The PDK used here is ASAP7 with modified .lib files: the timing, capacitance and power values were changed, while the .lef, .gds and wire RC files are unchanged. All results below are for the modified .lib, and differ from what the original PDK gives.

--- config.mk ---
export PLATFORM = asap7
export DESIGN_NAME = rr_arbiter_4_flat
export DESIGN_NICKNAME = d
export VERILOG_FILES = /design/src/rtl/arb_pkg.sv /design/src/rtl/rr_arbiter_4_if.sv /design/src/rtl/prio_enc_4to2.sv /design/src/rtl/rr_arbiter_4.sv /design/src/flat_wrapper.sv
export SDC_FILE = /design/constraint.sdc
export NUM_CORES = 1
export LEC_CHECK = 0
export ABC_AREA = 1
export BUFFER_PORTS_ARGS = -buffer_cell BUFx2_ASAP7_75t_R
export CAP_MARGIN = 20
export CELL_PAD_IN_SITES_DETAIL_PLACEMENT = 0
export CELL_PAD_IN_SITES_GLOBAL_PLACEMENT = 2
export CORE_MARGIN = 1.5
export CORE_UTILIZATION = 36
export CORNER = TC
export CTS_CLUSTER_SIZE = 14
export DETAILED_ROUTE_END_ITERATION = 10
export PLACE_DENSITY_LB_ADDON = 0.1
export SYNTH_ARGS = -nofsm -noshare
export SYNTH_HDL_FRONTEND = slang
export SYNTH_SLANG_ARGS = --single-unit
export TC_NLDM_LIB_FILES = /design/modified/asap7sc7p5t_AO_RVT_TT_nldm_211120.lib /design/modified/asap7sc7p5t_INVBUF_RVT_TT_nldm_220122.lib /design/modified/asap7sc7p5t_OA_RVT_TT_nldm_211120.lib /design/modified/asap7sc7p5t_SIMPLE_RVT_TT_nldm_211120.lib /design/modified/asap7sc7p5t_SEQ_RVT_TT_nldm_220123.lib
--- constraint.sdc ---
# times in ps, capacitances in fF
create_clock -name clk -period 891 [get_ports clk]
set_input_delay 89.1 -clock clk [delete_from_list [all_inputs] [get_ports clk]]
set_output_delay 89.1 -clock clk [all_outputs]
set_load 2 [all_outputs]
--- src/rtl/arb_pkg.sv ---
// Shared constants, state encoding and helpers for the 4-way round-robin arbiter.
package arb_pkg;

  localparam int N_REQ  = 4;
  localparam int IDX_W  = 2;
  localparam int HOLD_W = 8;

  typedef enum logic {
    IDLE  = 1'b0,
    GRANT = 1'b1
  } state_t;

  // One-hot decode of a requester index; keeps gnt and gnt_idx consistent by construction.
  function automatic logic [N_REQ-1:0] idx_to_onehot(input logic [IDX_W-1:0] idx);
    logic [N_REQ-1:0] oh;
    oh      = '0;
    oh[idx] = 1'b1;
    return oh;
  endfunction

endpackage

--- src/rtl/rr_arbiter_4_if.sv ---
// Request/grant bundle between the requesters (master) and the arbiter (slave).
interface rr_arbiter_4_if;
  import arb_pkg::*;

  logic [N_REQ-1:0] req;
  logic             done;
  logic [N_REQ-1:0] gnt;
  logic [IDX_W-1:0] gnt_idx;
  logic             gnt_valid;
  logic             timeout;

  modport slave (
    input  req, done,
    output gnt, gnt_idx, gnt_valid, timeout
  );

  modport master (
    output req, done,
    input  gnt, gnt_idx, gnt_valid, timeout
  );

endinterface

--- src/rtl/prio_enc_4to2.sv ---
// Lowest-set-bit priority encoder over the pointer-rotated request vector.
// Bit 0 of req_rot is the requester the round-robin pointer currently favours.
module prio_enc_4to2
  import arb_pkg::*;
(
  input  logic [N_REQ-1:0] req_rot,
  output logic [IDX_W-1:0] idx,
  output logic             valid
);

  // Scan from the top down so the lowest set bit is the last (winning) assignment.
  always_comb begin
    idx   = '0;
    valid = 1'b0;
    for (int i = N_REQ - 1; i >= 0; i--) begin
      if (req_rot[i]) begin
        idx   = IDX_W'(i);
        valid = 1'b1;
      end
    end
  end

endmodule

--- src/rtl/rr_arbiter_4.sv ---
// Four-requester round-robin arbiter with a bounded hold time per grant.
// Every output comes straight from a flop; a release always inserts one IDLE cycle.
module rr_arbiter_4
  import arb_pkg::*;
#(
  parameter int MAX_HOLD = 15
)
(
  input logic           clk,
  input logic           rst,
  rr_arbiter_4_if.slave bus
);

  state_t              state_reg, state_next;
  logic [IDX_W-1:0]    ptr_reg, ptr_next;
  logic [HOLD_W-1:0]   hold_cnt_reg, hold_cnt_next;
  logic [N_REQ-1:0]    gnt_reg, gnt_next;
  logic [IDX_W-1:0]    gnt_idx_reg, gnt_idx_next;
  logic                gnt_valid_reg, gnt_valid_next;
  logic                timeout_reg, timeout_next;

  logic [N_REQ-1:0]    req_rot;
  logic [IDX_W-1:0]    rot_sel [N_REQ];
  logic [IDX_W-1:0]    enc_idx;
  logic                enc_valid;
  logic [IDX_W-1:0]    win_idx;
  logic                at_limit;
  logic                req_drop;

  // Rotate requests so the requester at ptr lands on bit 0 of the encoder input.
  genvar gi;
  generate
    for (gi = 0; gi < N_REQ; gi++) begin : g_rot
      assign rot_sel[gi] = IDX_W'(gi) + ptr_reg;
      assign req_rot[gi] = bus.req[rot_sel[gi]];
    end
  endgenerate

  prio_enc_4to2 u_prio (
    .req_rot (req_rot),
    .idx     (enc_idx),
    .valid   (enc_valid)
  );

  // Undo the rotation: modulo-4 add wraps naturally in IDX_W bits.
  assign win_idx  = enc_idx + ptr_reg;
  assign at_limit = (hold_cnt_reg == HOLD_W'(MAX_HOLD - 1));
  assign req_drop = ~bus.req[gnt_idx_reg];

  // Next-state and registered-output logic for the IDLE/GRANT machine.
  always_comb begin
    state_next     = state_reg;
    ptr_next       = ptr_reg;
    hold_cnt_next  = hold_cnt_reg;
    gnt_next       = gnt_reg;
    gnt_idx_next   = gnt_idx_reg;
    gnt_valid_next = gnt_valid_reg;
    timeout_next   = 1'b0;

    case (state_reg)
      IDLE: begin
        if (enc_valid) begin
          state_next     = GRANT;
          gnt_idx_next   = win_idx;
          gnt_next       = idx_to_onehot(win_idx);
          gnt_valid_next = 1'b1;
          hold_cnt_next  = '0;
        end
      end
      GRANT: begin
        if (bus.done || req_drop || at_limit) begin
          state_next     = IDLE;
          ptr_next       = gnt_idx_reg + 1'b1;
          gnt_next       = '0;
          gnt_idx_next   = '0;
          gnt_valid_next = 1'b0;
          // Only a release forced purely by the hold limit is reported.
          timeout_next   = at_limit && !bus.done && !req_drop;
        end else begin
          hold_cnt_next  = hold_cnt_reg + 1'b1;
        end
      end
      default: begin
        state_next     = IDLE;
        gnt_next       = '0;
        gnt_idx_next   = '0;
        gnt_valid_next = 1'b0;
      end
    endcase
  end

  // State and output registers; reset overrides everything, including a live grant.
  always_ff @(posedge clk) begin
    if (rst) begin
      state_reg     <= IDLE;
      ptr_reg       <= '0;
      hold_cnt_reg  <= '0;
      gnt_reg       <= '0;
      gnt_idx_reg   <= '0;
      gnt_valid_reg <= 1'b0;
      timeout_reg   <= 1'b0;
    end else begin
      state_reg     <= state_next;
      ptr_reg       <= ptr_next;
      hold_cnt_reg  <= hold_cnt_next;
      gnt_reg       <= gnt_next;
      gnt_idx_reg   <= gnt_idx_next;
      gnt_valid_reg <= gnt_valid_next;
      timeout_reg   <= timeout_next;
    end
  end

  assign bus.gnt       = gnt_reg;
  assign bus.gnt_idx   = gnt_idx_reg;
  assign bus.gnt_valid = gnt_valid_reg;
  assign bus.timeout   = timeout_reg;

endmodule

--- src/flat_wrapper.sv ---
// flat-port wrapper written by rule: the top's interface ports become plain ports
module rr_arbiter_4_flat import arb_pkg::*;
#(
  parameter int MAX_HOLD = 15
)
  (clk, rst, bus_req, bus_done, bus_gnt, bus_gnt_idx, bus_gnt_valid, bus_timeout);
  rr_arbiter_4_if bus_i ();
  input logic clk;
  input logic rst;
  input wire logic [$bits(bus_i.req)-1:0] bus_req;
  input wire logic [$bits(bus_i.done)-1:0] bus_done;
  output wire logic [$bits(bus_i.gnt)-1:0] bus_gnt;
  output wire logic [$bits(bus_i.gnt_idx)-1:0] bus_gnt_idx;
  output wire logic [$bits(bus_i.gnt_valid)-1:0] bus_gnt_valid;
  output wire logic [$bits(bus_i.timeout)-1:0] bus_timeout;
  assign bus_i.req = bus_req;
  assign bus_i.done = bus_done;
  assign bus_gnt = bus_i.gnt;
  assign bus_gnt_idx = bus_i.gnt_idx;
  assign bus_gnt_valid = bus_i.gnt_valid;
  assign bus_timeout = bus_i.timeout;
  rr_arbiter_4 #(.MAX_HOLD(MAX_HOLD)) u_core (.clk(clk), .rst(rst), .bus(bus_i));
endmodule
--- asap7_excerpts/config.mk ---
# From asap7/config.mk (excerpt)
# A value set with ?= is a default, which the design's own settings replace.
export DONT_USE_CELLS          = *x1p*_ASAP7* *xp*_ASAP7*
export DONT_USE_CELLS          += SDF* ICG*
export PLACE_DENSITY ?= 0.60
export MIN_ROUTING_LAYER       ?= M2
export MIN_CLK_ROUTING_LAYER   ?= M4
export MAX_ROUTING_LAYER       ?= M7
--- asap7_excerpts/tech.lef ---
# From asap7/lef/asap7_tech_1x_201209.lef (excerpt)
LAYER M1
  TYPE ROUTING ;
  DIRECTION VERTICAL ;
  PITCH 0.036 ;
  WIDTH 0.018 ;
END M1
LAYER M2
  TYPE ROUTING ;
  DIRECTION HORIZONTAL ;
  WIDTH 0.018 ;
  PITCH 0.045 0.036 ;
END M2
LAYER M3
  TYPE ROUTING ;
  DIRECTION VERTICAL ;
  PITCH 0.036 ;
  WIDTH 0.018 ;
END M3
LAYER M4
  TYPE ROUTING ;
  DIRECTION HORIZONTAL ;
  PITCH 0.048 ;
  WIDTH 0.024 ;
END M4
LAYER M5
  TYPE ROUTING ;
  DIRECTION VERTICAL ;
  PITCH 0.048 ;
  WIDTH 0.024 ;
END M5
LAYER M6
  TYPE ROUTING ;
  DIRECTION HORIZONTAL ;
  PITCH 0.064 ;
  WIDTH 0.032 ;
END M6
LAYER M7
  TYPE ROUTING ;
  DIRECTION VERTICAL ;
  PITCH 0.064 ;
  WIDTH 0.032 ;
  TYPE ROUTING ;
  DIRECTION VERTICAL ;
END M7
# From asap7/lef/asap7sc7p5t_28_R_1x_220121a.lef (excerpt)
SITE asap7sc7p5t
  CLASS CORE ;
  SIZE 0.054 BY 0.270 ;
END asap7sc7p5t
--- asap7_excerpts/setRC.tcl ---
# From asap7/setRC.tcl (excerpt)
# Resistance in kohm and capacitance in fF, per um of wire. Final timing uses extracted values instead.
set_layer_rc -layer M2 -resistance 4.62311E-02 -capacitance 1.84542E-01
set_layer_rc -layer M3 -resistance 3.63251E-02 -capacitance 1.53955E-01
set_layer_rc -layer M4 -resistance 2.03083E-02 -capacitance 1.89434E-01
set_layer_rc -layer M5 -resistance 1.93005E-02 -capacitance 1.71593E-01
set_layer_rc -layer M6 -resistance 1.18619E-02 -capacitance 1.76146E-01
set_layer_rc -layer M7 -resistance 1.25311E-02 -capacitance 1.47030E-01
set_wire_rc -signal -resistance 3.23151E-02 -capacitance 1.73323E-01
set_wire_rc -clock -resistance 5.13971E-02 -capacitance 1.44549E-01
--- asap7_excerpts/modified/cells.lib ---
/* Modified .lib (not the original ASAP7 values) */
/* Excerpt of the modified library that the flow read. It holds, for a selection of cell families,
   the type with the most total area after synthesis of run 1. Some cells of the worst setup path
   after synthesis of run 1 are included. Some of that path's arcs have their delay table, with only
   the index points near the path's slews and loads. The other tables are samples, cut to their
   first index points. Units and nominal conditions, the same in each file, are given once.
   Everything else is left out. */
/* /design/modified/asap7sc7p5t_AO_RVT_TT_nldm_211120.lib (modified) */
library (asap7sc7p5t_AO_RVT_TT_nldm_211120) {
  delay_model : table_lookup;
  capacitive_load_unit (1,ff);
  leakage_power_unit : "1pW";
  time_unit : "1ps";
  voltage_unit : "1V";
  input_threshold_pct_fall : 50;
  input_threshold_pct_rise : 50;
  nom_voltage : 0.7;
  output_threshold_pct_fall : 50;
  output_threshold_pct_rise : 50;
  slew_lower_threshold_pct_fall : 10;
  slew_lower_threshold_pct_rise : 10;
  slew_upper_threshold_pct_fall : 90;
  slew_upper_threshold_pct_rise : 90;
  lu_table_template (delay_template_7x7_x1) {
    variable_1 : input_net_transition;
    variable_2 : total_output_net_capacitance;
  }
  cell (AOI211x1_ASAP7_75t_R) {
    area : 0.17496;
    leakage_power () {
      value : 123.12;
    }
    pin (Y) {
      direction : output;
      function : "(!A1 * !B * !C) + (!A2 * !B * !C)";
      max_capacitance : 46.08;
    }
    pin (A1) {
      direction : input;
      capacitance : 0.624228;
    }
    pin (A2) {
      direction : input;
      capacitance : 0.687844;
    }
    pin (B) {
      direction : input;
      capacitance : 0.669311;
    }
    pin (C) {
      direction : input;
      capacitance : 0.732784;
    }
  }
  cell (AOI21x1_ASAP7_75t_R) {
    area : 0.11664;
    pin (Y) {
      direction : output;
      function : "(!A1 * !B) + (!A2 * !B)";
      max_capacitance : 23.04;
      timing () {
        related_pin : "A1";
        timing_sense : negative_unate;
        timing_type : combinational;
        cell_fall (delay_template_7x7_x1) {
          index_1 ("10, 20, 40");
          index_2 ("5.76, 11.52");
          values ( \
            "39.7378, 66.6748", \
            "45.1534, 72.1354", \
            "56.4782, 83.3509" \
          );
        }
      }
    }
    pin (A1) {
      direction : input;
      capacitance : 0.845515;
    }
    pin (A2) {
      direction : input;
      capacitance : 0.7321;
    }
    pin (B) {
      direction : input;
      capacitance : 0.862121;
    }
  }
}
/* /design/modified/asap7sc7p5t_INVBUF_RVT_TT_nldm_220122.lib (modified) */
library (asap7sc7p5t_INVBUF_RVT_TT_nldm_211120) {
  lu_table_template (delay_template_7x7_x1) {
    variable_1 : input_net_transition;
    variable_2 : total_output_net_capacitance;
  }
  power_lut_template (power_template_7x7_x1) {
    variable_1 : input_transition_time;
    variable_2 : total_output_net_capacitance;
  }
  cell (BUFx6f_ASAP7_75t_R) {
    area : 0.1458;
    leakage_power () {
      value : 376.53;
    }
    pin (Y) {
      direction : output;
      function : "A";
      max_capacitance : 184.32;
      timing () {
        related_pin : "A";
        timing_sense : positive_unate;
        timing_type : combinational;
        cell_fall (delay_template_7x7_x1) {
          index_1 ("20, 40, 80");
          index_2 ("2.88, 5.76, 11.52");
          values ( \
            "34.6545, 38.2706, 44.4121", \
            "44.4561, 48.2517, 54.6066", \
            "57.993, 62.1247, 68.7448" \
          );
        }
      }
    }
    pin (A) {
      direction : input;
      capacitance : 1.10664;
    }
  }
  cell (INVx1_ASAP7_75t_R) {
    area : 0.04374;
    leakage_power () {
      value : 41.9502;
    }
    pin (Y) {
      direction : output;
      function : "!A";
      max_capacitance : 46.08;
      internal_power () {
        related_pin : "A";
        rise_power (power_template_7x7_x1) {
          index_1 ("5, 10");
          index_2 ("0.72, 1.44, 2.88");
          values ( \
            "0.193306, 0.198364, 0.201781", \
            "0.184817, 0.189588, 0.19105" \
          );
        }
      }
    }
    pin (A) {
      direction : input;
      capacitance : 0.458747;
    }
  }
  cell (INVx2_ASAP7_75t_R) {
    area : 0.05832;
    pin (Y) {
      direction : output;
      function : "!A";
      max_capacitance : 92.16;
      timing () {
        related_pin : "A";
        timing_sense : negative_unate;
        timing_type : combinational;
        cell_fall (delay_template_7x7_x1) {
          index_1 ("40, 80, 160");
          index_2 ("1.44, 2.88");
          values ( \
            "19.6557, 26.9485", \
            "25.6455, 35.7335", \
            "33.0609, 47.0142" \
          );
        }
      }
    }
    pin (A) {
      direction : input;
      capacitance : 0.882679;
    }
  }
}
/* /design/modified/asap7sc7p5t_OA_RVT_TT_nldm_211120.lib (modified) */
library (asap7sc7p5t_OA_RVT_TT_nldm_211120) {
  lu_table_template (delay_template_7x7_x1) {
    variable_1 : input_net_transition;
    variable_2 : total_output_net_capacitance;
  }
  cell (OAI21x1_ASAP7_75t_R) {
    area : 0.11664;
    leakage_power () {
      value : 173.705;
    }
    pin (Y) {
      direction : output;
      function : "(!A1 * !A2) + (!B)";
      max_capacitance : 46.08;
      timing () {
        related_pin : "A1";
        timing_sense : negative_unate;
        timing_type : combinational;
        cell_rise (delay_template_7x7_x1) {
          index_1 ("5, 10");
          index_2 ("0.72, 1.44, 2.88");
          values ( \
            "14.051, 17.9267, 25.6186", \
            "16.1141, 20.0287, 27.7692" \
          );
        }
      }
    }
    pin (A1) {
      direction : input;
      capacitance : 0.934416;
    }
    pin (A2) {
      direction : input;
      capacitance : 0.800097;
    }
    pin (B) {
      direction : input;
      capacitance : 1.05058;
    }
  }
}
/* /design/modified/asap7sc7p5t_SIMPLE_RVT_TT_nldm_211120.lib (modified) */
library (asap7sc7p5t_SIMPLE_RVT_TT_nldm_211120) {
  lu_table_template (delay_template_7x7_x1) {
    variable_1 : input_net_transition;
    variable_2 : total_output_net_capacitance;
  }
  power_lut_template (power_template_7x7_x1) {
    variable_1 : input_transition_time;
    variable_2 : total_output_net_capacitance;
  }
  cell (AND2x2_ASAP7_75t_R) {
    area : 0.08748;
    leakage_power () {
      value : 217.19;
    }
    pin (Y) {
      direction : output;
      function : "(A * B)";
      max_capacitance : 92.16;
      timing () {
        related_pin : "A";
        timing_sense : positive_unate;
        timing_type : combinational;
        cell_rise (delay_template_7x7_x1) {
          index_1 ("5, 10");
          index_2 ("1.44, 2.88");
          values ( \
            "26.0967, 30.9089", \
            "27.7235, 32.5212" \
          );
        }
      }
    }
    pin (A) {
      direction : input;
      capacitance : 0.347995;
    }
    pin (B) {
      direction : input;
      capacitance : 0.378952;
    }
  }
  cell (NOR2x1_ASAP7_75t_R) {
    area : 0.08748;
    leakage_power () {
      value : 82.0628;
    }
    pin (Y) {
      direction : output;
      function : "(!A * !B)";
      max_capacitance : 46.08;
      internal_power () {
        related_pin : "B";
        rise_power (power_template_7x7_x1) {
          index_1 ("5, 10");
          index_2 ("0.72, 1.44");
          values ( \
            "0.31019, 0.316269", \
            "0.300356, 0.30971" \
          );
        }
      }
    }
    pin (A) {
      direction : input;
      capacitance : 0.730993;
    }
    pin (B) {
      direction : input;
      capacitance : 0.742541;
    }
  }
  cell (NOR3x1_ASAP7_75t_R) {
    area : 0.16038;
    pin (Y) {
      direction : output;
      function : "(!A * !B * !C)";
      max_capacitance : 46.08;
      timing () {
        related_pin : "C";
        timing_sense : negative_unate;
        timing_type : combinational;
        cell_rise (delay_template_7x7_x1) {
          index_1 ("20, 40");
          index_2 ("0.72, 1.44, 2.88");
          values ( \
            "15.0067, 17.8678, 23.3363", \
            "17.9008, 21.1372, 27.1225" \
          );
        }
      }
    }
    pin (A) {
      direction : input;
      capacitance : 0.960563;
    }
    pin (B) {
      direction : input;
      capacitance : 0.933093;
    }
    pin (C) {
      direction : input;
      capacitance : 0.901696;
    }
  }
  cell (XOR2x2_ASAP7_75t_R) {
    area : 0.16038;
    leakage_power () {
      value : 251.26;
    }
    pin (Y) {
      direction : output;
      function : "(A * !B) + (!A * B)";
      max_capacitance : 92.16;
      timing () {
        related_pin : "A";
        timing_sense : positive_unate;
        timing_type : combinational;
        when : "!B";
        cell_rise (delay_template_7x7_x1) {
          index_1 ("5, 10, 20");
          index_2 ("1.44, 2.88");
          values ( \
            "36.7317, 42.9613", \
            "38.6553, 44.8806", \
            "42.222, 48.4182" \
          );
        }
      }
    }
    pin (A) {
      direction : input;
      capacitance : 0.819545;
    }
    pin (B) {
      direction : input;
      capacitance : 0.865108;
    }
  }
}
/* /design/modified/asap7sc7p5t_SEQ_RVT_TT_nldm_220123.lib (modified) */
library (asap7sc7p5t_SEQ_RVT_TT_nldm_220123) {
  lu_table_template (delay_template_7x7) {
    variable_1 : input_net_transition;
    variable_2 : total_output_net_capacitance;
  }
  power_lut_template (passive_power_template_7x1) {
    variable_1 : input_transition_time;
  }
  cell (DFFHQNx1_ASAP7_75t_R) {
    area : 0.2916;
    leakage_power () {
      value : 199.871;
    }
    pin (QN) {
      direction : output;
      function : "IQN";
      max_capacitance : 46.08;
      timing () {
        related_pin : "CLK";
        timing_sense : non_unate;
        timing_type : rising_edge;
        cell_rise (delay_template_7x7) {
          index_1 ("5, 10");
          index_2 ("1.44, 2.88");
          values ( \
            "83.3312, 96.1088", \
            "86.1184, 98.8988" \
          );
        }
      }
    }
    pin (CLK) {
      direction : input;
      capacitance : 0.41302;
      internal_power () {
        when : "(!D * !QN)";
        fall_power (passive_power_template_7x1) {
          index_1 ("5, 10");
          values ( \
            "0.625482, 0.621741" \
          );
        }
      }
    }
    pin (D) {
      direction : input;
      capacitance : 0.486175;
    }
    ff (IQN,IQNN) {
      clocked_on : "CLK";
      next_state : "!D";
    }
  }
}
Results with the modified .lib:
Cells and area after synthesis of run 1, for the excerpt's cell types
{ "synth_cell_usage": {"columns": ["cell", "n", "total_area_um2"], "rows": [
  ["NOR2x1", 94, 8.223],
  ["DFFHQNx1", 19, 5.540],
  ["NOR3x1", 28, 4.491],
  ["INVx1", 25, 1.094],
  ["OAI21x1", 7, 0.816],
  ["AOI211x1", 3, 0.525],
  ["AND2x2", 5, 0.437],
  ["BUFx6f", 3, 0.437],
  ["XOR2x2", 2, 0.321],
  ["AOI21x1", 1, 0.117],
  ["INVx2", 2, 0.117],
  ["types not in the excerpt (9)", 21, 2.129],
  ["total", 210, 24.247]
]} }

Cell delays on the worst setup path before layout of run 1
No wires, ideal clock.
{ "synth_launch": {"kind": "register to register", "launch_clock_arrival_ps": 0.0} }
{ "synth_arcs": {"columns": ["cell", "arc", "edges", "input_transition_ps", "load_fF", "cell_delay_ps"], "rows": [
  ["DFFHQNx1", "CLK -> QN", "rise -> rise", 0.0, 1.46, 80.7],
  ["INVx2", "A -> Y", "rise -> fall", 40.2, 1.84, 21.7],
  ["BUFx6f", "A -> Y", "fall -> fall", 23.6, 9.09, 43.7],
  ["NOR2x1", "B -> Y", "fall -> rise", 24.9, 0.70, 12.4],
  ["NOR2x1", "A -> Y", "rise -> fall", 14.6, 2.21, 16.3],
  ["NOR2x1", "B -> Y", "fall -> rise", 20.1, 0.74, 11.8],
  ["NOR2x1", "B -> Y", "rise -> fall", 13.8, 1.49, 12.3],
  ["NOR2x2", "B -> Y", "fall -> rise", 15.6, 3.26, 14.6],
  ["AOI21x1", "A1 -> Y", "rise -> fall", 19.2, 6.48, 48.1],
  ["BUFx6f", "A -> Y", "fall -> fall", 75.2, 9.02, 64.2],
  ["NOR3x1", "C -> Y", "fall -> rise", 28.2, 0.70, 16.1],
  ["NOR2x1", "A -> Y", "rise -> fall", 24.3, 0.74, 14.0],
  ["NOR2x1", "B -> Y", "fall -> rise", 13.5, 0.49, 9.1]
]} }
{ "synth_path_end": {"arrival_time_ps": 364.9, "required_time_ps": 857.8, "setup_slack_ps": 492.9} }

Results with the modified .lib:
==> flow_metrics.env, run 1 <==
export IMPL_status="complete, no violations"
export IMPL_yosys_area_share_simple_pct=58.0
export IMPL_final_layout_size_suffix_gt1_share_pct=17.2
export IMPL_whs_ps=32.7
export IMPL_portBuffers=14
export IMPL_finalSetupViolCount=0
export IMPL_synthArstFlopShare_pct=0
export IMPL_first_pass_iters=2
export IMPL_finalCriticalPeriod_ps=591
export IMPL_grt_pass1_wl_um=667
export IMPL_reg2reg_slack_ps=300
export IMPL_die_h_um=11.2
export IMPL_critical_path_peak_fanout=11
export IMPL_use_m2_pct=8.44
export IMPL_start_kind="flip-flop"
export IMPL_critPathArrivalTime_ps=648
export IMPL_synth_compound_area_share_pct=8.48
export IMPL_use_m4_pct=0.710
export IMPL_syn2layout_area_growth_pct=9.38
export IMPL_synth_comb_area_leader="simple AND/OR/NAND/NOR gates"
export IMPL_maxCapViolations=0
export IMPL_yosysTopAreaCell="NOR2x1"
export IMPL_cts_buffers=3
export IMPL_postCtsSetupRepairBufs=0
export IMPL_grt_max_degree=14
export IMPL_synthAdderAreaFrac_pct=0
export IMPL_diodes=0
export IMPL_maxClockFrequency_mhz=1690
export IMPL_holdPathEnd="u_core.bus.timeout"
export IMPL_cts_sinks=19
export IMPL_grt_use_m3_pct=9.00
export IMPL_clock_latency_ps=77
export IMPL_r2r_start="u_core.ptr_reg[0]"
export IMPL_ff2ff_path_depth=12
export IMPL_grt_ovfl_total=0
export IMPL_ios=15
export IMPL_end_kind="flip-flop"
export IMPL_finalHoldViolations=0
export IMPL_register_area_um2=5.54
export IMPL_synth_most_common_cell="NOR2x1"
export IMPL_synth_seq_area_share_pct=22.9
export IMPL_syn_cell_area_um2=24.2
export IMPL_syn_avg_cell_area_um2=0.115
export IMPL_fp_coreArea_um2=63.8
export IMPL_skew_ps=5.58
export IMPL_p_leak_nw=18.8
export IMPL_synth_ff_type="DFFHQNx1"
export IMPL_cts_root_buf="BUFx2"
export IMPL_globalplace_congestion=0.528
export IMPL_min_path_cells=4
export IMPL_peakVddDrop_v=0.000658
export IMPL_dp_hpwl_um=330
export IMPL_totalWireLength_um=395
export IMPL_synth_xor_area_share_pct=1.98
export IMPL_grt_pass1_vias=1504
export IMPL_vias=1521
export IMPL_wl_per_cell_um=1.42
export IMPL_hold_path_class="in2reg"
export IMPL_drt_initial_drc_count=20
export IMPL_ys_warn_count=1
export IMPL_n_fill_cell=341
export IMPL_synth_commonest_cells="NOR2x1, NOR3x1, INVx1, DFFHQNx1, OAI21x1"
export IMPL_start_util_pct=38.0
export IMPL_syn_nets=217
export IMPL_path_clk_slew_ps=53
export IMPL_htree_levels=1
export IMPL_worst_pin_slew_ps=147
export IMPL_ant_nets=0
export IMPL_grt_setup_unrepaired="false"
export IMPL_p_per_area_mw_per_mm2=3720
export IMPL_cts_tree="done"
export IMPL_largest_register_ffs=8
export IMPL_slew_viol_final=0
export IMPL_reg2reg_to="u_core.hold_cnt_reg[2]"
export IMPL_yosys_register_bits=19
export IMPL_layout_nets=229
export IMPL_crit_required_ps=948
export IMPL_setup_worst_path_class="reg2reg"
export IMPL_grt_busiest_layer="M3"
export IMPL_hold_start="bus_done"
export IMPL_grtUsageTotal_pct=4.08
export IMPL_viasPerCell=5.45
export IMPL_max_clock_path_buffers=2
export IMPL_ctsResizeCount=0
export IMPL_slew_headroom_pct=54.0
export IMPL_multi_input_area_um2=16.6
export IMPL_yosys_top_cells_area="NOR2x1, DFFHQNx1, NOR3x1"
export IMPL_rows=29
export IMPL_synth_cell_types=20
export IMPL_netlist_area_leader_share_pct=33.9
export IMPL_drc=0
export IMPL_cts_hold_buffers=0
export IMPL_p_total_uw=98.7
export IMPL_setup_tns_final_ps=0
export IMPL_syn_inst=210
export IMPL_fin_crit_sh_pct=66.3
export IMPL_die_area_um2=126
export IMPL_fp_dieW_um=11.2
through the flow:
stage | instance area, um^2 | cells | setup WS, ps | utilization (%)
after floorplan | 24.2 | 210 | 493 | -
after global placement | 26.2 | 275 | 312 | 41.1
after detailed placement | 26.2 | 275 | 305 | 41.1
after CTS | 26.5 | 279 | 294 | 41.5
after global routing | 26.5 | 279 | 269 | 41.5
final | 26.5 | 279 | 300 | 41.5
final cells by class:
class / instances / share of cell area (%)
sequential: 19 / 20.9
clock buffer: 3 / 0.825
inverter: 28 / 4.89
timing repair buffer: 15 / 4.18
tap: 58 / 6.38
clock inverter: 1 / 0.275
multi-input combinational: 155 / 62.6
kinds of logic after synthesis:
kind of cell              count (synthesis)
DFF                                      19
xor gates and xnor gates                  3
and+or+nand+nor                         135
buffers and inverters                    36
AOI/OAI and AO/OA                        17
report_power, final:
part,internal (mW),switching (mW)
logic,0.0222,0.0279
registers,0.0329,0.00418
clock network,0.00378,0.00776
critical path, cell delays in order, from the launching register on:
cell      delay, ps
DFFHQNx1        156
INVx2            98
NOR2x1           28
NOR2x1           21
NOR2x1           13
NOR2x1           14
NOR2x2           15
AOI21x1          61
BUFx3            81
NOR2x1           39
NOR3x1           18
NOR2x1           12
NOR2x1           10
layout by cell type (no fill, tap or decap), types with 2 or more instances in the layout:
master    Yosys  final
AND4x1        2      2
AND2x2        5      5
OAI21x1       7      7
NOR2x1       94     94
XOR2x2        2      2
NOR3x1       28     28
INVx2         2      2
AND3x1        3      3
DFFHQNx1     19     19
BUFx2         4     17
INVx1        25     25
AOI211x1      3      3
NOR2x2        3      3
OA21x2        5      5
layer usage:
metal,vias to the layer above,part of all wire [%],routed length [um]
M1,670,-,-
M2,799,39,156
M3,37,54,213
M4,15,2.8,11
M5,0,3.5,14
M6,0,0,0
M7,-,0,0
how the worst max path moves through the flow:
stage,from,endpoint,slack [ps],cells after the start
floorplan,u_core.ptr_reg[0],u_core.hold_cnt_reg[1],493,12
global placement,u_core.ptr_reg[0],u_core.hold_cnt_reg[7],312,12
detailed placement,u_core.ptr_reg[0],u_core.hold_cnt_reg[2],305,12
CTS,u_core.ptr_reg[0],u_core.hold_cnt_reg[1],294,12
global route,u_core.ptr_reg[0],u_core.hold_cnt_reg[3],269,12
finish,u_core.ptr_reg[0],u_core.hold_cnt_reg[2],300,12
Power figures use the tool's default switching activity.
==> run 2, diff against run 1 <==
--- a/config.mk
+++ b/config.mk
@@ -11,7 +11,7 @@
 export CELL_PAD_IN_SITES_DETAIL_PLACEMENT = 0
 export CELL_PAD_IN_SITES_GLOBAL_PLACEMENT = 2
 export CORE_MARGIN = 1.5
-export CORE_UTILIZATION = 36
+export CORE_UTILIZATION = 35
 export CORNER = TC
 export CTS_CLUSTER_SIZE = 14
 export DETAILED_ROUTE_END_ITERATION = 10
==> constraint.sdc (replaced) <==
# times in ps, capacitances in fF
create_clock -name clk -period 531 [get_ports clk]
set_input_delay 53.1 -clock clk [delete_from_list [all_inputs] [get_ports clk]]
set_output_delay 53.1 -clock clk [all_outputs]
set_load 2 [all_outputs]
Results with the modified .lib:
==> run 2 against run 1 <==
  * Critical path depth down 1
  * Hold slack lost 25 ps
  * Worst setup slack lost 230 ps
  * Wire length increased by 3.8%
  * Register-to-register slack got worse by 230 ps
  * Combinational power rose by 74%
  * Fmax up 29%
  * Clock skew grew 0.18 ps
  * Sequential cell count unchanged
  * Design area grew 1.2%
  * Global-route usage rose by 0.28 points
  * Critical path type unchanged
==> flow_metrics.env, run 2 (synthesized netlist as in run 1, its figures left out) <==
export IMPL_ant_nets=0
export IMPL_worstSetupStartpoint="u_core.ptr_reg[1]"
export IMPL_largest_register_ffs=8
export IMPL_fp_dieW_um=11.3
export IMPL_rows=30
export IMPL_r2r_start="u_core.ptr_reg[1]"
export IMPL_status="complete, no violations"
export IMPL_start_kind="flip-flop"
export IMPL_final_layout_size_suffix_gt1_share_pct=18.3
export IMPL_fin_crit_sh_pct=86.3
export IMPL_die_h_um=11.3
export IMPL_setup_worst_path_class="reg2reg"
export IMPL_finalCriticalPeriod_ps=458
export IMPL_crit_required_ps=588
export IMPL_totalWireLength_um=410
export IMPL_path_clk_slew_ps=53
export IMPL_vias=1546
export IMPL_drt_initial_drc_count=23
export IMPL_drc=0
export IMPL_layoutNonFillerInstCount=284
export IMPL_slew_viol_final=0
export IMPL_wl_m3_um=220
export IMPL_worst_pin_slew_ps=121
export IMPL_cts_root_buf="BUFx2"
export IMPL_grt_setup_unrepaired="false"
export IMPL_syn2layout_area_growth_pct=10.6
export IMPL_htree_levels=1
export IMPL_portBuffers=14
export IMPL_diodes=0
export IMPL_grt_ovfl_total=0
export IMPL_layout_nets=232
export IMPL_finalSetupViolCount=0
export IMPL_dp_hpwl_um=337
export IMPL_critPathArrivalTime_ps=515
export IMPL_fp_coreArea_um2=66.9
export IMPL_grt_pass1_wl_um=725
export IMPL_critical_path_peak_fanout=7
export IMPL_p_leak_nw=19.1
export IMPL_slew_headroom_pct=62.2
export IMPL_skew_ps=5.76
export IMPL_grt_max_degree=14
export IMPL_layout_common_cells="NOR2x1, NOR3x1, INVx1, DFFHQNx1, BUFx2"
export IMPL_first_pass_iters=2
export IMPL_mostFrequentLayoutCell="NOR2x1"
export IMPL_max_clock_path_buffers=2
export IMPL_min_path_cells=2
export IMPL_clock_latency_ps=77
export IMPL_cts_buffers=3
export IMPL_maxClockFrequency_mhz=2180
export IMPL_globalplace_congestion=0.519
export IMPL_grtUsageTotal_pct=4.37
export IMPL_placed_cells=279
export IMPL_hold_path_class="in2reg"
export IMPL_maxCapViolations=0
export IMPL_ios=15
export IMPL_peakVddDrop_v=0.000945
export IMPL_cts_tree="done"
export IMPL_ctsResizeCount=0
export IMPL_p_per_area_mw_per_mm2=6240
export IMPL_wl_per_cell_um=1.44
export IMPL_grt_pass1_vias=1580
export IMPL_hold_start="rst"
export IMPL_cts_sinks=19
export IMPL_start_util_pct=36.2
export IMPL_end_kind="flip-flop"
export IMPL_dr_wl_m4_um=13
export IMPL_viasPerCell=5.44
export IMPL_setup_tns_final_ps=0
export IMPL_finalHoldViolations=0
export IMPL_die_area_um2=128
export IMPL_ff2ff_path_depth=11
export IMPL_m2_length_um=162
## run 2: cell types whose count changed in the layout (fill, tap and decap cells not counted)
cell	delta
BUFx2	+1
BUFx3	+2
## run 2: stage by stage
| step | hold slack [ps] | cell area [um^2] | power (mW) | utilization [%] | setup slack [ps] |
|---|---|---|---|---|---|
| 2_1_floorplan | 43.9 | 24.2 | 0.142 | - | 133 |
| 3_3_place_gp | 93.4 | 26.5 | 0.151 | 39.5 | 79.0 |
| 3_5_place_dp | 92.2 | 26.5 | 0.151 | 39.5 | 69.4 |
| 4_1_cts | 5.72 | 26.8 | 0.170 | 40.1 | 65.9 |
| 5_1_grt | 5.43 | 26.8 | 0.177 | 40.1 | 47.2 |
| 6_report | 7.27 | 26.8 | 0.167 | 40.1 | 72.6 |
## run 2: critical path: stages (launching register included)
cell	delay (ps)
DFFHQNx1	147
INVx4	44
NOR2x1	17
NOR2x1	17
NOR2x1	12
NOR2x1	14
NOR2x2	15
AOI21x1	48
BUFx3	77
NOR3x1	18
NOR2x1	15
NOR2x1	10
## run 2: metal layers
metal	global-route usage [%]	part of all wire, %
M2	9.15	40
M3	9.63	54
M4	0.894	3.2
M6	0	0
M5	1.25	3.2
M7	0	0
## run 2: cell type report
cell class / instances / area [um^2]
clock buffer: 3 / 0.219
clock inverter: 1 / 0.0729
tap: 60 / 1.75
multi-input combinational: 155 / 16.6
sequential: 19 / 5.54
timing repair buffer: 18 / 1.36
inverter: 28 / 1.30
fill: 363 / 40.1
## run 2: what timing repair did
item	CTS	global route
hold buffers	1	0
endpoints found under the hold margin	1	0
setup buffers	0	0
## run 2: path summary, 6_finish.rpt
kind | endpoint | slack (ps)
max | u_core.hold_cnt_reg[2] | 73
min | u_core.bus.gnt[1] | 7
max reg2reg | u_core.hold_cnt_reg[2] | 73
min reg2reg | u_core.hold_cnt_reg[0] | 93
## run 2: report_power, final
group / total (mW) / internal, mW / switching, mW
clock network: 0.0192 / 0.00634 / 0.0128
logic: 0.0872 / 0.0380 / 0.0492
registers: 0.0610 / 0.0552 / 0.00581
==> run 3, diff against run 2 <==
--- a/config.mk
+++ b/config.mk
@@ -10,7 +10,7 @@
 export CAP_MARGIN = 20
 export CELL_PAD_IN_SITES_DETAIL_PLACEMENT = 0
 export CELL_PAD_IN_SITES_GLOBAL_PLACEMENT = 2
-export CORE_MARGIN = 1.5
+export CORE_MARGIN = 0.75
 export CORE_UTILIZATION = 35
 export CORNER = TC
 export CTS_CLUSTER_SIZE = 14
Results with the modified .lib:
==> run 3 against run 2 <==
  * Wire length decreased by 2.9%
  * Sequential share of layout area about the same
  * Worst setup slack got worse by 39 ps
==> flow_metrics.env, run 3 (synthesized netlist as in run 1, its figures left out) <==
export IMPL_rows=30
export IMPL_wl_per_cell_um=1.40
export IMPL_fp_dieW_um=9.82
export IMPL_cts_tree="done"
export IMPL_postCtsSetupRepairBufs=0
export IMPL_drt_initial_drc_count=14
export IMPL_p_leak_nw=19.2
export IMPL_cp_common_cell="NOR2x1"
export IMPL_cts_buffers=3
export IMPL_ctsResizeCount=0
export IMPL_grt_pass1_vias=1553
export IMPL_grt_ovfl_total=0
export IMPL_skew_ps=7.48
export IMPL_cts_sinks=19
export IMPL_portBuffers=14
export IMPL_ios=15
export IMPL_end_kind="flip-flop"
export IMPL_diodes=0
export IMPL_htree_levels=1
export IMPL_clock_latency_ps=79
export IMPL_whs_ps=3.99
export IMPL_wl_m3_um=187
export IMPL_cp_cell_sequence="INVx4, NOR2x1, NOR2x1, NOR2x1, NOR2x1, NOR2x1, AOI21x1, BUFx3, NOR3x1, OA21x2"
export IMPL_ff2ff_path_depth=10
export IMPL_fin_util_pct=39.9
export IMPL_slew_headroom_pct=48.8
export IMPL_p_per_area_mw_per_mm2=6290
export IMPL_final_layout_size_suffix_gt1_share_pct=18.3
export IMPL_crit_required_ps=617
export IMPL_max_clock_path_buffers=2
export IMPL_grt_pass1_wl_um=685
export IMPL_first_pass_iters=2
export IMPL_setup_tns_final_ps=0
export IMPL_grt_max_degree=14
export IMPL_vias=1547
export IMPL_critPathArrivalTime_ps=584
export IMPL_maxCapViolations=0
export IMPL_largest_register_ffs=8
export IMPL_dp_hpwl_um=316
export IMPL_min_path_cells=2
export IMPL_dr_wl_m4_um=17
export IMPL_peakVddDrop_v=0.00117
export IMPL_globalplace_congestion=0.536
export IMPL_totalWireLength_um=398
export IMPL_cts_root_buf="BUFx2"
export IMPL_finalSetupViolCount=0
export IMPL_fin_crit_sh_pct=93.7
export IMPL_drc=0
export IMPL_die_area_um2=96.5
export IMPL_grt_setup_unrepaired="false"
export IMPL_cp_slowest_cell="DFFHQNx1"
export IMPL_worst_pin_slew_ps=164
export IMPL_hold_path_class="in2reg"
export IMPL_status="complete, no violations"
export IMPL_cts_hold_buffers=1
export IMPL_crit_path_max_incr_delay_ps=147
export IMPL_fp_coreArea_um2=67.4
export IMPL_path_clk_slew_ps=58
export IMPL_ant_nets=0
export IMPL_grtUsageTotal_pct=5.41
export IMPL_slew_viol_final=0
export IMPL_finalCriticalPeriod_ps=497
export IMPL_p_total_uw=169
export IMPL_setup_worst_path_class="reg2reg"
export IMPL_die_h_um=9.82
export IMPL_start_kind="flip-flop"
export IMPL_layout_common_cells="NOR2x1, NOR3x1, INVx1, DFFHQNx1, BUFx2"
export IMPL_viasPerCell=5.45
export IMPL_layout_nets=232
export IMPL_start_util_pct=36.0
export IMPL_critical_path_peak_fanout=10
export IMPL_mostFrequentLayoutCell="NOR2x1"
export IMPL_syn2layout_area_growth_pct=10.8
export IMPL_finalHoldViolations=0
export IMPL_maxClockFrequency_mhz=2010
export IMPL_m2_length_um=192
run 3: cell types whose count changed in the layout (fill, tap and decap cells not counted):
cell   previous run  this run
INVx5             0         1
INVx3             1         0
run 3: layer usage:
metal,up-vias,global-route usage (%),share of wire (%)
M1,676,-,-
M2,836,13.5,48
M3,32,10.3,47
M4,3,1.79,4.3
M5,0,0.392,0.25
M6,0,0,0
M7,-,0,0
run 3: stage by stage:
step | setup WS, ps | std cells | instance area (um^2)
after floorplan | 133 | 210 | 24.2
after global placement | 50.1 | 279 | 26.5
after detailed placement | 40.7 | 279 | 26.5
after CTS | 30.6 | 284 | 26.9
after global routing | 4.81 | 284 | 26.9
final | 33.7 | 284 | 26.9
run 3: layout make-up:
type	count	area (um^2)
clock buffers	3	0.219
clock inverters	1	0.102
fillers	357	40.5
inverters	28	1.30
multi-input cells	155	16.6
flip-flops and latches	19	5.54
well taps	60	1.75
repair buffers	18	1.36
run 3: worst paths after layout:
path                     startpoint                     end  slack [ps]
max               u_core.ptr_reg[1]  u_core.hold_cnt_reg[4]          34
min                             rst       u_core.bus.gnt[0]           4
max reg2reg       u_core.ptr_reg[1]  u_core.hold_cnt_reg[4]          34
min reg2reg  u_core.hold_cnt_reg[0]  u_core.hold_cnt_reg[0]          93
run 3: power by group:
group / internal, mW / leakage [nW] / total (mW) / switching (mW)
combinational: 0.0379 / 15.2 / 0.0876 / 0.0497
clock: 0.00713 / 0.293 / 0.0208 / 0.0137
sequential: 0.0552 / 3.67 / 0.0606 / 0.00538
total: 0.100 / 19.2 / 0.169 / 0.0687
run 3: worst max-delay path, delay by kind of cell (launching register included):
| kind | cells | cell delay, ps |
|---|---|---|
| flops | 1 | 147 |
| buf+inv | 2 | 134 |
| compound gates | 2 | 118 |
| simple gates | 6 | 102 |
